===== src/rtl/dual_interrupt_uart.sv =====
// Two interrupt sources (external pin, periodic timer) latched, arbitrated and
// answered with a fixed ASCII message on a transmit-only 8N1 UART.
module dual_interrupt_uart #(
  parameter int CLK_FREQ_HZ  = 10_000_000,
  parameter int BAUD         = 115200,
  parameter int BAUD_DIV     = (CLK_FREQ_HZ + BAUD / 2) / BAUD,
  parameter int TIMER_PERIOD = 20000
) (
  input  logic i_clk,
  input  logic i_rst,
  output logic o_uart_tx,
  input  logic i_interrupt
);

  localparam int BW = $clog2(BAUD_DIV + 1);
  localparam int TW = $clog2(TIMER_PERIOD);
  localparam logic MSG_EXT = 1'b0;
  localparam logic MSG_TMR = 1'b1;

  typedef enum logic {S_IDLE, S_SEND} state_t;

  state_t          state_q, state_d;
  logic            sync1_q, sync2_q, prev_q;
  logic [TW-1:0]   tmr_cnt_q, tmr_cnt_d;
  logic            ext_pend_q, ext_pend_d;
  logic            tmr_pend_q, tmr_pend_d;
  logic            msg_q, msg_d;
  logic            chr_q, chr_d;
  logic [3:0]      bit_q, bit_d;
  logic [BW-1:0]   baud_q, baud_d;
  logic            tx_q, tx_d;

  logic ext_pulse, tmr_wrap;
  logic bit_end, chr_end, msg_end, can_launch, launch_ext, launch_tmr;
  logic clr_ext, clr_tmr;

  function automatic logic [7:0] rom_char(input logic msg, input logic chr);
    if (msg == MSG_TMR) return 8'h54;
    return chr ? 8'h0A : 8'h49;
  endfunction

  // Frame is start(0), d[0]..d[7], stop(1); idx selects the bit on the line.
  function automatic logic frame_bit(input logic [7:0] ch, input logic [3:0] idx);
    logic [9:0] frame;
    frame = {1'b1, ch, 1'b0};
    return frame[idx];
  endfunction

  assign ext_pulse = sync2_q & ~prev_q;
  assign tmr_wrap  = (tmr_cnt_q == TW'(TIMER_PERIOD - 1));
  assign tmr_cnt_d = tmr_wrap ? '0 : tmr_cnt_q + 1'b1;

  assign bit_end    = (state_q == S_SEND) && (baud_q == BW'(BAUD_DIV - 1));
  assign chr_end    = bit_end && (bit_q == 4'd9);
  assign msg_end    = chr_end && (chr_q == (msg_q == MSG_EXT));
  // A finishing message hands over directly so messages run back-to-back.
  assign can_launch = (state_q == S_IDLE) || msg_end;
  assign launch_ext = can_launch && ext_pend_q;
  assign launch_tmr = can_launch && !ext_pend_q && tmr_pend_q;

  assign ext_pend_d = ext_pulse | (ext_pend_q & ~clr_ext);
  assign tmr_pend_d = tmr_wrap  | (tmr_pend_q & ~clr_tmr);

  always_ff @(posedge i_clk or posedge i_rst) begin
    if (i_rst) begin
      state_q <= S_IDLE;
    end else begin
      state_q <= state_d;
    end
  end

  always_comb begin
    state_d = state_q;
    case (state_q)
      S_IDLE: if (launch_ext || launch_tmr) state_d = S_SEND;
      S_SEND: if (msg_end && !(launch_ext || launch_tmr)) state_d = S_IDLE;
      default: state_d = S_IDLE;
    endcase
  end

  always_comb begin
    msg_d   = msg_q;
    chr_d   = chr_q;
    bit_d   = bit_q;
    baud_d  = baud_q + 1'b1;
    tx_d    = tx_q;
    clr_ext = 1'b0;
    clr_tmr = 1'b0;
    if (launch_ext || launch_tmr) begin
      msg_d   = launch_tmr ? MSG_TMR : MSG_EXT;
      chr_d   = 1'b0;
      bit_d   = 4'd0;
      baud_d  = '0;
      tx_d    = 1'b0;
      clr_ext = launch_ext;
      clr_tmr = launch_tmr;
    end else if (state_q == S_SEND) begin
      if (bit_end) begin
        baud_d = '0;
        if (msg_end) begin
          tx_d  = 1'b1;
          bit_d = 4'd0;
          chr_d = 1'b0;
        end else if (chr_end) begin
          chr_d = ~chr_q;
          bit_d = 4'd0;
          tx_d  = 1'b0;
        end else begin
          bit_d = bit_q + 4'd1;
          tx_d  = frame_bit(rom_char(msg_q, chr_q), bit_q + 4'd1);
        end
      end
    end else begin
      baud_d = '0;
      tx_d   = 1'b1;
    end
  end

  always_ff @(posedge i_clk or posedge i_rst) begin
    if (i_rst) begin
      sync1_q    <= 1'b0;
      sync2_q    <= 1'b0;
      prev_q     <= 1'b0;
      tmr_cnt_q  <= '0;
      ext_pend_q <= 1'b0;
      tmr_pend_q <= 1'b0;
      msg_q      <= MSG_EXT;
      chr_q      <= 1'b0;
      bit_q      <= 4'd0;
      baud_q     <= '0;
      tx_q       <= 1'b1;
    end else begin
      sync1_q    <= i_interrupt;
      sync2_q    <= sync1_q;
      prev_q     <= sync2_q;
      tmr_cnt_q  <= tmr_cnt_d;
      ext_pend_q <= ext_pend_d;
      tmr_pend_q <= tmr_pend_d;
      msg_q      <= msg_d;
      chr_q      <= chr_d;
      bit_q      <= bit_d;
      baud_q     <= baud_d;
      tx_q       <= tx_d;
    end
  end

  assign o_uart_tx = tx_q;

endmodule


===== config.mk =====
export PLATFORM = ihp-sg13g2
export DESIGN_NAME = dual_interrupt_uart
export DESIGN_NICKNAME = d
export VERILOG_FILES = /design/src/rtl/dual_interrupt_uart.sv
export SDC_FILE = /design/constraint.sdc
export NUM_CORES = 1
export LEC_CHECK = 0
export BUFFER_PORTS_ARGS = -buffer_cell sg13g2_buf_2
export CAP_MARGIN = 20
export CORE_MARGIN = 22
export CORE_UTILIZATION = 45
export DETAILED_ROUTE_END_ITERATION = 12
export GPL_ROUTABILITY_DRIVEN = 1
export PLACE_DENSITY_LB_ADDON = 0.2
export SETUP_SLACK_MARGIN = 0.2
export SLEW_MARGIN = 20
export SYNTH_ARGS = -nofsm -noshare
export SYNTH_HDL_FRONTEND = slang
export SYNTH_SLANG_ARGS = --single-unit

===== constraint.sdc =====
create_clock -name i_clk -period 1.1 [get_ports i_clk]
set_input_delay 0.33 -clock i_clk [delete_from_list [all_inputs] [get_ports i_clk]]
set_output_delay 0.33 -clock i_clk [all_outputs]
set_load 0.005 [all_outputs]

# ---- Yosys cells after proc, flatten, opt, wreduce, memory -nomap -nowiden
# Cells that the tools add are included.
dict set report classes {
  n_lt_le_gt_ge 1
  eq_ne 5
  muxes 41
  reduce_logical 16
  add_sub_neg 3
  bitwise_logic 11
}
# op n
set ops {}
lappend ops {{$mux W8} 7}
lappend ops {{$mux W7} 4}
lappend ops {{$mux W1} 22}
lappend ops {{$mux W4} 5}
lappend ops {{$add A15 B1 Y15 const B} 1}
lappend ops {{$eq A15 B15 Y1 const B} 1}
lappend ops {{$mux W15} 1}
lappend ops {{$add A7 B1 Y7 const B} 1}
lappend ops {{$eq A7 B7 Y1 const B} 1}
lappend ops {{$logic_and A1 B1 Y1} 7}
lappend ops {{$not A1 Y1} 6}
lappend ops {{$lt A4 B5 Y1 const B} 1}
lappend ops {{$add A4 B1 Y4 const B} 1}
lappend ops {{$bmux W1 S4} 1}
lappend ops {{$eq A4 B4 Y1 const B} 1}
lappend ops {{$reduce_bool A2 Y1} 2}
lappend ops {{$and A1 B1 Y1} 3}
lappend ops {{$ne A3 B1 Y1 const B} 1}
lappend ops {{$reduce_and A3 Y1} 1}
lappend ops {{$reduce_bool A3 Y1} 1}
lappend ops {{$logic_not A1 Y1} 2}
lappend ops {{$logic_or A1 B1 Y1} 2}
lappend ops {{$or A1 B1 Y1} 2}
lappend ops {{$pmux W1 S2} 1}
lappend ops {{other kinds (2)} 2}
dict set report totals {
  in_bits 3
  out_inout_bits 1
  ff_bits 35
}

# ---- Longest topological paths before layout
# Gate-level depths: netlist (run 1).
dict set report logic_depth {
  word_depth 22
  depth_mapped 6
  mapped_depth_nobuf 5
}

# ---- Worst setup path after synthesis (run 1)
# OpenSTA, ideal clock, no wires.
dict set report synth_path {
  path_kind {register to register}
  from {reg tmr_cnt_q[0]}
  to {reg tmr_cnt_q[14]}
  slack_ns 0.033
  setup_ns 0.120
  stages_incl_launch_ff 6
  arrival_time_ns 0.948
  required_time_ns 0.980
  cell_sequence {dfrbpq_1 -> nand4_1 -> nor3_2 -> nand3_1 -> xor2_1 -> nor2_2}
}
dict set report synth_between {
  elab_chain_len 2
}
# element line_no
set synth_lines {}
lappend synth_lines {{start: declaration} 24} ;# logic [TW-1:0] tmr_cnt_q, tmr_cnt_d;
lappend synth_lines {{start signal: assignment} 136} ;# tmr_cnt_q <= tmr_cnt_d;
lappend synth_lines {{$add A15 B1 Y15 / $eq A15 B15 Y1 (equally long branches)} {51, 50}}
lappend synth_lines {{$mux W15 *} 51} ;# assign tmr_cnt_d = tmr_wrap ? '0 : tmr_cnt_q + 1'b1;
lappend synth_lines {{net tmr_cnt_d[14]} 24}
# Mark *: on every way through the listed nets, which the timed path passes. The rest lies on a longest branch.
# A chain may end at the register's enable or synchronous reset.

# ---- Worst setup path in the final report (run 1)
dict set report layout_path {
  from {reg baud_q[0]}
  to {reg baud_q[5]}
}
dict set report layout_between {
  elab_chain_len 9
}
# element line_no
set layout_lines {}
lappend layout_lines {{start: declaration} 30} ;# logic [BW-1:0] baud_q, baud_d;
lappend layout_lines {{start signal: assignment} 142} ;# baud_q <= baud_d;
lappend layout_lines {{branches (longest 8 deep; another with $add A7 B1 Y7)} --}
lappend layout_lines {{$mux W7 *} 89} ;# if (launch_ext || launch_tmr) begin
lappend layout_lines {{net baud_d[5]} 30}
# Mark *: on every way through the listed nets, which the timed path passes.

==> results of run 1 <==
-- worst max-delay path: stages (launching register included) --
cell and delay [ps]:
dfrbpq_2 190, buf_2 100, nand3_1 160, nor2_2 110
buf_1 90, nand2_1 60, xor2_1 100, nor2_1 50
-- timing repair --
item,CTS,global route
setup endpoints to repair,24,26
pin swaps,17,11
endpoints found under the hold margin,0,0
gates resized for setup,21,7
setup buffers,14,6
hold buffers,0,0
-- cell usage in the layout, fill, tap and decap left out --
cell,count
a21oi_1,5
a21oi_2,1
a221oi_1,2
a22oi_1,1
and2_1,1
and3_1,1
and4_1,1
buf_1,26
buf_2,11
buf_4,9
buf_8,1
dfrbpq_1,19
dfrbpq_2,16
inv_1,18
inv_2,1
mux2_1,3
nand2_1,9
nand2_2,2
nand2b_1,5
nand3_1,8
nand3b_1,1
nand4_1,5
nor2_1,14
nor2_2,10
nor2b_1,4
nor3_1,1
nor3_2,4
nor4_2,1
o21ai_1,6
or2_1,2
or3_1,1
xnor2_1,13
xor2_1,8
-- metrics by stage --
stage	cell area, um^2	hold WS [ps]	std cells	setup slack [ps]	total power, mW
6_report	3487	194.4	210	123.4	2.959
3_5_place_dp	3081	184.2	174	51.67	2.267
2_1_floorplan	2972	183.6	160	68.92	2.194
4_1_cts	3422	184.0	204	126.8	2.969
3_3_place_gp	3081	183.9	174	60.08	2.262
5_1_grt	3487	163.9	210	42.19	3.096
-- cell families after synthesis --
logic type	after synthesis	synth area share (%)
multiplexers	3	1.836
flip-flops	35	57.83
AND/OR/NAND/NOR	70	21.79
buffers and inverters	16	3.060
AO/OA/AOI/OAI	15	5.201
XOR/XNOR	21	10.28
-- flip-flops by register name, indices dropped and copies added (netlist names) --
signal      count
baud_q          7
bit_q           4
chr_q           1
ext_pend_q      1
msg_q           1
o_uart_tx       1
prev_q          1
state_q         1
sync1_q         1
sync2_q         1
tmr_cnt_q      15
tmr_pend_q      1
-- routing by layer --
| metal | vias to the layer above | track usage [%] | part of all wire [%] |
|---|---|---|---|
| Metal1 | 656 | - | - |
| Metal2 | 510 | 11.06 | 57 |
| Metal3 | 12 | 5.935 | 42 |
| Metal4 | 0 | 0 | 1.5 |
| Metal5 | - | 0 | 0 |
-- layout make-up --
cell class	count	area, um^2
Multi-Input combinational cell	109	1196
Fill cell	347	2914
Inverter	14	78.02
Sequential cell	35	1744
Clock buffer	11	145.2
Clock inverter	5	27.22
Timing Repair Buffer	36	297.6
-- power by group --
part | total, mW | switching (mW) | internal, mW
Combinational | 0.323 | 0.155 | 0.168
Clock | 0.627 | 0.294 | 0.333
Sequential | 2.01 | 0.0812 | 1.93
Total | 2.96 | 0.530 | 2.43
-- worst max path at each step --
| stage | from | end | slack (ps) | cells after the start |
|---|---|---|---|---|
| final | baud_q[0] | baud_q[5] | 120 | 7 |
| after global routing | baud_q[0] | tmr_pend_q | 40 | 6 |
| after CTS | baud_q[0] | tmr_pend_q | 130 | 6 |
| after detailed placement | baud_q[0] | tmr_pend_q | 50 | 6 |
| after floorplan | tmr_cnt_q[0] | tmr_cnt_q[14] | 70 | 5 |
| after global placement | baud_q[0] | tmr_pend_q | 60 | 6 |
==> metrics.csv, run 1 <==
stage;metric;value;unit
logic_synthesis;synth_cell_type_count;28;
setup_path;r2r_setup_slack;120;ps
clock_tree;insertion_delay;220;ps
setup_path;required;1200;ps
clock_tree;cts_max_path_buffers;2;
die;core;6401;um^2
routing;dr.pass1.iters;4;
job;timing.max_cap.violations;0;
power_and_ir_drop;p_leak;200.3;nW
global_route;antenna_found_initial;0;
run_status;status;complete, no violations;
routing;drtIter0Drc;60;
logic_synthesis;synth_nets;163;
power_and_ir_drop;power.density;848.5;nW/um^2
die;ioPinCount;4;
finish;drive_above_1_share;26.67;%
clock_tree;clock-sinks;35;
logic_synthesis;synthFlopType;dfrbpq_1;
logic_synthesis;ys_top_cells_by_count;dfrbpq_1 (35), nor2_1 (21), inv_1 (14), xnor2_1 (13), nand2_1 (10);
timing;fmax;1024;MHz
die;taps;0;
clock_tree;cts_tree;done;
timing;maxSlewViolCount;0;
timing;tns;0;ps
timing;finClkSkew;5.739;ps
routing;drcViolationCount;0;
finish;antenna_cells;0;
setup_path;crit_path_start_kind;register;
die;dieArea;15670;um^2
global_route;grt_overflow;0;
clock_tree;htreeDepth;3;
hold_path;hold_depth;0;
hold_path;min_from;sync1_q;
global_route;grt_pass1_wl;6.876;mm
setup_path;critPathCaptureType;register;
timing;tightestPinTransition;172.0;ps
power_and_ir_drop;peakVddDrop;3800;uV
global_route;grt_pass1_vias;1186;
logic_synthesis;netlist_top_cells_area;dfrbpq_1 (58%), xnor2_1 (6.4%), nor2_1 (5.1%), xor2_1 (3.9%), inv_1 (2.6%);
finish;nets;208;
clock_tree;cts.clk_slew.worst_paths;40;ps
global_route;track_usage;4.084;%
setup_path;r2r-end;baud_q[5];
hold_path;whs_endpoint;sync2_q;
logic_synthesis;synthesis.area;2965;um^2
timing;timing.final.crit_share;88.78;%
finish;utilization;54.48;%
logic_synthesis;ys_seq_area_share;57.83;%
routing;wl_metal2;2.289;mm
finish;area_growth;17.63;%
logic_synthesis;yosysMostFrequentCell;dfrbpq_1;
setup_path;arrival;1080;ps
place;place.gp.congestion;0.4805;
timing;slew_headroom;93.14;%
timing;min_period;976.6;ps
die;die_h;125.2;um
clock_tree;cts_buffers;9;
timing;setup_viol;0;
logic_synthesis;yosysTopAreaCell;dfrbpq_1;
die;rows;21;
logic_synthesis;avgSynthCellArea;18.53;um^2
die;fp.dieW;125.2;um
logic_synthesis;yosysWarnings;1;
logic_synthesis;synth_top_area_share;57.83;%
routing;via_per_inst;5.610;
die;initial_core_util;46.32;%
global_route;grt_max_degree;9;
timing;drv_fanout;0;
place;numPortBuffers;3;
setup_path;crit_type;register to register;
routing;wl_metal3;1.679;mm
setup_path;worst-path-max-fanout;4;
setup_path;reg2reg_from;baud_q[0];
timing;rsz0062_at_grt;true;
setup_path;r2r_cells;7;
routing;wire_per_inst;19.19;um
logic_synthesis;ys_seq_elements;35;
logic_synthesis;synth_cells;160;
routing;vias;1178;
hold_path;min-delay-path-class;register to register;
place;dpl.hpwl;2.592;mm
routing;ant_nets;0;
clock_tree;root_buffer;buf_4;
routing;wl;4.029;mm
routing;metal4_wirelength;61;um
timing;hold_violations;0;
Note: power is estimated with default switching activity, not from simulation.
==> inputs of run 2 (changes only) <==
CORE_UTILIZATION = 54   (was 45)
==> metrics.csv, run 2 (synthesis gave the netlist of run 1 again) <==
stage;metric;value;unit;change
run_status;status;complete, no violations;;
finish;largest_registers;tmr_cnt_q: 15 flops, baud_q: 7 flops, bit_q: 4 flops;;
die;ioPinCount;4;;unchanged
global_route;grt_pass1_vias;1208;;+1.9%
power_and_ir_drop;power.density;854.8;nW/um^2;+0.75%
finish;final_cell_mix;buf_1 (23), dfrbpq_1 (20), inv_1 (18);;
clock_tree;root_buffer;buf_4;;
setup_path;crit_type;register to register;;
timing;slew_headroom;91.82;%;-1.3 points
die;taps;0;;unchanged
timing;hold_violations;0;;unchanged
place;dpl.hpwl;2.842;mm;+9.6%
timing;rsz0062_at_grt;true;;
setup_path;worst-path-max-fanout;5;;+1
place;numPortBuffers;3;;unchanged
global_route;track_usage;4.579;%;+0.49 points
place;dp_slack;-36.13;ps;-87.80 ps
clock_tree;htreeDepth;3;;unchanged
routing;wire_per_inst;20.37;um;+6.2%
setup_path;reg2reg_from;tmr_cnt_q[3];;
setup_path;required;1200;ps;about the same
setup_path;crit_chain;nand4_1 -> buf_2 -> buf_1 -> nor3_2 -> nor2_1 -> mux2_1;;
clock_tree;cts_max_path_buffers;2;;unchanged
place;placed_area;3083;um^2;about the same
setup_path;r2r_cells;6;;-1
finish;regMostFlops;tmr_cnt_q;;
setup_path;crit_cells;6;;-1
routing;drcViolationCount;0;;unchanged
finish;antenna_cells;0;;unchanged
finish;largest_reg_flops;15;;unchanged
routing;dr.pass1.iters;4;;unchanged
timing;drv_fanout;0;;unchanged
clock_tree;cts_tree;done;;
setup_path;cp_top_family;simple AND/OR/NAND/NOR gates;;
finish;layout_commonest_cell;buf_1;;
job;timing.max_cap.violations;0;;unchanged
timing;finClkSkew;4.729;ps;-1.009 ps
clock_tree;cts.clk_slew.worst_paths;40;ps;about the same
routing;ant_nets;0;;unchanged
timing;layout_setup_ws;104.1;ps;-19.34 ps
setup_path;crit_path_start_kind;register;;
die;die_h;118.1;um;-5.7%
finish;area_growth;18.11;%;
clock_tree;cts_buffers;9;;unchanged
routing;vias;1207;;+2.5%
setup_path;r2r_setup_slack;100;ps;-20 ps
routing;drtIter0Drc;53;;-12%
routing;via_per_inst;5.775;;+3.0%
die;rows;19;;-9.5%
global_route;grt_pass1_wl;7.084;mm;+3.0%
timing;fmax;1004;MHz;-1.9%
setup_path;slowest_delay;190;ps;about the same
clock_tree;insertion_delay;220;ps;about the same
global_route;antenna_found_initial;0;;unchanged
place;place.gp.congestion;0.4764;;-0.85%
routing;top_layer;Metal4;;
die;fp.dieW;118.1;um;-5.7%
routing;wl;4.257;mm;+5.7%
die;dieArea;13950;um^2;-11%
timing;maxSlewViolCount;0;;unchanged
power_and_ir_drop;p_leak;130.5;nW;-35%
setup_path;critPathCaptureType;register;;
hold_path;min-delay-path-class;input port to register;;
timing;min_period;995.9;ps;+19.34 ps
clock_tree;clock-sinks;35;;unchanged
routing;metal4_wirelength;28;um;-54%
power_and_ir_drop;peakVddDrop;4875;uV;+28%
global_route;grt_max_degree;9;;unchanged
finish;nets;208;;unchanged
setup_path;endpoint;tmr_cnt_q[11];;
finish;final_cell_area;3502;um^2;+0.42%
setup_path;crit_path_top_delay_cell;dfrbpq_2;;
die;core;5309;um^2;-17%
finish;drive_above_1_share;30.14;%;+3.5 points
timing;timing.final.crit_share;90.54;%;+1.8 points
global_route;grt_overflow;0;;unchanged
routing;wl_metal2;2.636;mm;+15%
setup_path;cp_num_buf_inv;2;;unchanged
finish;fillers;266;;-23%
setup_path;arrival;1100;ps;+20 ps
routing;wl_metal3;1.592;mm;-5.2%
setup_path;r2r-end;tmr_cnt_q[11];;
clock_tree;cts_hold_buf;0;;unchanged
timing;tightestPinTransition;205.1;ps;+33.12 ps
die;initial_core_util;55.84;%;+9.5 points
timing;setup_viol;0;;unchanged
setup_path;startpoint;tmr_cnt_q[3];;
==> run 2: cell types whose count changed in the layout (fill, tap and decap cells not counted), sizes merged <==
| cell | previous run | this run |
|---|---|---|
| buf | 47 | 46 |
==> run 2: worst min path at each step <==
stage	from	end	slack, ps	cells past startpoint
2_1_floorplan	sync1_q	sync2_q	180	0
3_3_place_gp	sync1_q	sync2_q	180	0
3_5_place_dp	sync1_q	sync2_q	190	0
4_1_cts	i_interrupt	sync1_q	190	1
5_1_grt	i_interrupt	sync1_q	170	1
6_report	i_interrupt	sync1_q	200	1
==> run 2: final cells by class <==
cell class                      instances  area (um^2)  area share [%]
Timing Repair Buffer                   36        301.2           8.601
Clock buffer                           10        137.9           3.938
Sequential cell                        35         1742           49.74
Inverter                               14        78.02           2.228
Clock inverter                          5        27.22          0.7772
Multi-Input combinational cell        109         1216           34.72
==> run 2: worst reg2reg max path: cells and delay by family, from the launching register on <==
kind                   cells  stage delay, ps
and+or+nand+nor            3             360
DFF                        1             190
buffers and inverters      2             210
muxes                      1             120
==> run 2: routing by layer <==
metal,global-route usage [%],vias up
Metal1,-,653
Metal4,0,0
Metal5,0,-
Metal3,6.564,8
Metal2,12.52,546
==> run 2: where the power goes <==
part | total [mW] | internal [mW] | switching, mW
Combinational | 0.363 | 0.185 | 0.178
Sequential | 2.01 | 1.93 | 0.0830
Clock | 0.621 | 0.323 | 0.298
==> run 2: what timing repair did <==
action | CTS | global route
cloned | 0 | 0
endpoints found under the setup margin | 24 | 26
gates resized for setup | 19 | 15
pin swaps | 17 | 17
setup buffers | 15 | 5
==> run 2: stage by stage <==
| step | hold WS (ps) | util [%] | instances | power (mW) | setup TNS [ps] |
|---|---|---|---|---|---|
| final | 197.0 | 65.96 | 209 | 2.993 | 0 |
| after floorplan | 183.6 | - | 160 | 2.194 | 0 |
| after global routing | 174.7 | 65.96 | 209 | 3.114 | 0 |
| after global placement | 184.1 | 58.07 | 174 | 2.268 | 0 |
| after CTS | 189.2 | 64.25 | 204 | 2.978 | 0 |
| after detailed placement | 189.7 | 58.07 | 174 | 2.283 | -79.53 |
==> inputs of run 3 (changes only) <==
SETUP_SLACK_MARGIN = not set   (was 0.2)
==> metrics.csv, run 3 (synthesis gave the netlist of run 1 again) <==
stage;metric;value;unit;change
run_status;status;complete, no violations;;
clock_tree;cts_max_path_buffers;2;;unchanged
routing;vias;1145;;-5.1%
finish;stdcell_count;193;;-7.7%
timing;fmax;940.8;MHz;-6.3%
die;die_h;118.1;um;unchanged
clock_tree;cts.clk_slew.worst_paths;40;ps;about the same
finish;utilization;61.76;%;-4.2 points
global_route;grt_overflow;0;;unchanged
power_and_ir_drop;internal_power;2.350;mW;-3.5%
clock_tree;cts_buffers;9;;unchanged
power_and_ir_drop;power.density;875.7;nW/um^2;+2.4%
finish;final_cell_mix;dfrbpq_1 (33), nor2_1 (21), inv_1 (18);;
setup_path;crit_path_top_delay_cell;dfrbpq_1;;
timing;timing.final.crit_share;96.63;%;+6.1 points
power_and_ir_drop;peakVddDrop;5121;uV;+5.0%
place;dp_cells;174;;unchanged
finish;largest_reg_flops;15;;unchanged
setup_path;crit_type;register to register;;
power_and_ir_drop;p_sw;520.8;uW;-6.7%
clock_tree;insertion_delay;220;ps;about the same
timing;layout_setup_ws;37.09;ps;-66.96 ps
timing;setup_viol;0;;unchanged
clock_tree;cts_hold_buf;0;;unchanged
routing;wl;4.086;mm;-4.0%
power_and_ir_drop;seqPwrFrac;69.3;%;+2.2 points
die;rows;19;;unchanged
die;core;5309;um^2;unchanged
place;numPortBuffers;3;;unchanged
die;taps;0;;unchanged
clock_tree;cts_tree;done;;
timing;maxSlewViolCount;0;;unchanged
global_route;grt_pass1_vias;1183;;-2.1%
timing;finClkSkew;4.549;ps;-0.1802 ps
job;timing.max_cap.violations;0;;unchanged
routing;wire_per_inst;21.17;um;+3.9%
setup_path;slowest_delay;190;ps;about the same
hold_path;min-delay-path-class;register to register;;
finish;fillers;276;;+3.8%
place;dpl.hpwl;2.859;mm;+0.59%
power_and_ir_drop;total_power;2.871;mW;-4.1%
timing;slew_headroom;92.38;%;+0.56 points
die;ioPinCount;4;;unchanged
place;placed_area;3077;um^2;-0.18%
clock_tree;root_buffer;buf_4;;
timing;hold_violations;0;;unchanged
timing;whs;194.4;ps;-2.604 ps
place;place.gp.congestion;0.4832;;+1.4%
clock_tree;htreeDepth;3;;unchanged
finish;area_growth;10.59;%;
global_route;antenna_found_initial;0;;unchanged
timing;drv_fanout;0;;unchanged
setup_path;critPathCaptureType;register;;
setup_path;arrival;1160;ps;+60 ps
finish;nets;193;;-7.2%
finish;final_cell_area;3279;um^2;-6.4%
routing;via_per_inst;5.933;;+2.7%
global_route;grt_max_degree;9;;unchanged
routing;ant_nets;0;;unchanged
finish;drive_above_1_share;14.51;%;-16 points
die;dieArea;13950;um^2;unchanged
die;fp.dieW;118.1;um;unchanged
power_and_ir_drop;clkPwrFrac;21.3;%;+0.6 points
clock_tree;clock-sinks;35;;unchanged
finish;antenna_cells;0;;unchanged
routing;drcViolationCount;0;;unchanged
finish;regMostFlops;tmr_cnt_q;;
finish;largest_registers;tmr_cnt_q: 15 flops, baud_q: 7 flops, bit_q: 4 flops;;
routing;dr.pass1.iters;6;;+2
power_and_ir_drop;p_leak;141.1;nW;+8.2%
timing;min_period;1063;ps;+66.96 ps
setup_path;crit_path_start_kind;register;;
place;dp_slack;18.50;ps;+54.62 ps
die;initial_core_util;55.84;%;unchanged
timing;tns;0;ps;unchanged
timing;tightestPinTransition;191.0;ps;-14.15 ps
setup_path;required;1200;ps;about the same
global_route;track_usage;4.616;%;+0.037 points
routing;drtIter0Drc;66;;+25%
power_and_ir_drop;switching_share;18.14;%;-0.50 points
setup_path;crit_chain;or2_1 -> nor4_2 -> buf_2 -> a21oi_2 -> nand2b_1 -> a21oi_1;;
global_route;grt_pass1_wl;7.005;mm;-1.1%
power_and_ir_drop;p_comb_share;9.4;%;-2.7 points
finish;layout_commonest_cell;dfrbpq_1;;
setup_path;worst-path-max-fanout;7;;+2
-- run 3: changes by cell type in the layout (fill, tap and decap cells not counted), sizes merged --
cell,change
buf,-16
-- run 3: power by group through the flow --
stage | Sequential, mW | Clock [mW] | Combinational (mW)
global route | 2.00 | 0.692 | 0.300
global placement | 2.00 | 0 | 0.253
detailed placement | 2.01 | 0 | 0.259
finish | 1.99 | 0.611 | 0.270
CTS | 1.99 | 0.631 | 0.274
floorplan | 1.99 | 0 | 0.200
-- run 3: worst paths after layout --
check	from	end	slack, ps	depth (start not counted)
min in group asynchronous	i_rst	state_q	370	2
max in group asynchronous	i_rst	tmr_cnt_q[6]	470	3
min reg2reg	sync1_q	sync2_q	190	0
min	sync1_q	sync2_q	190	0
max reg2reg	baud_q[5]	msg_q	40	6
max	baud_q[5]	msg_q	40	6
-- run 3: cell type report --
cell class              count  area [um^2]  share of cell area [%]
flip-flops and latches     35         1718                   52.41
multi-input cells         109         1159                   35.36
repair buffers             21        165.1                   5.036
clock buffers               9        130.6                   3.985
inverters                  14        78.02                   2.380
clock inverters             5        27.22                  0.8301
-- run 3: worst max-delay path, delay by kind of cell, from the launching register on --
family	cells	cell delay (ps)
buf+inv	1	150
simple gates	3	380
compound gates	2	220
flops	1	190
-- run 3: repair_timing --
item,in CTS,in global routing
endpoints found under the setup margin,0,10
gates resized for setup,0,3
setup buffers,0,5
-- run 3: per-layer routing --
metal | wire length [um] | share of wire [%] | vias up | GRT usage [%]
Metal5 | 0 | 0 | - | 0
Metal4 | 32 | 0.78 | 0 | 0
Metal2 | 2525 | 62 | 511 | 12.86
Metal1 | - | - | 622 | -
Metal3 | 1527 | 37 | 12 | 6.435
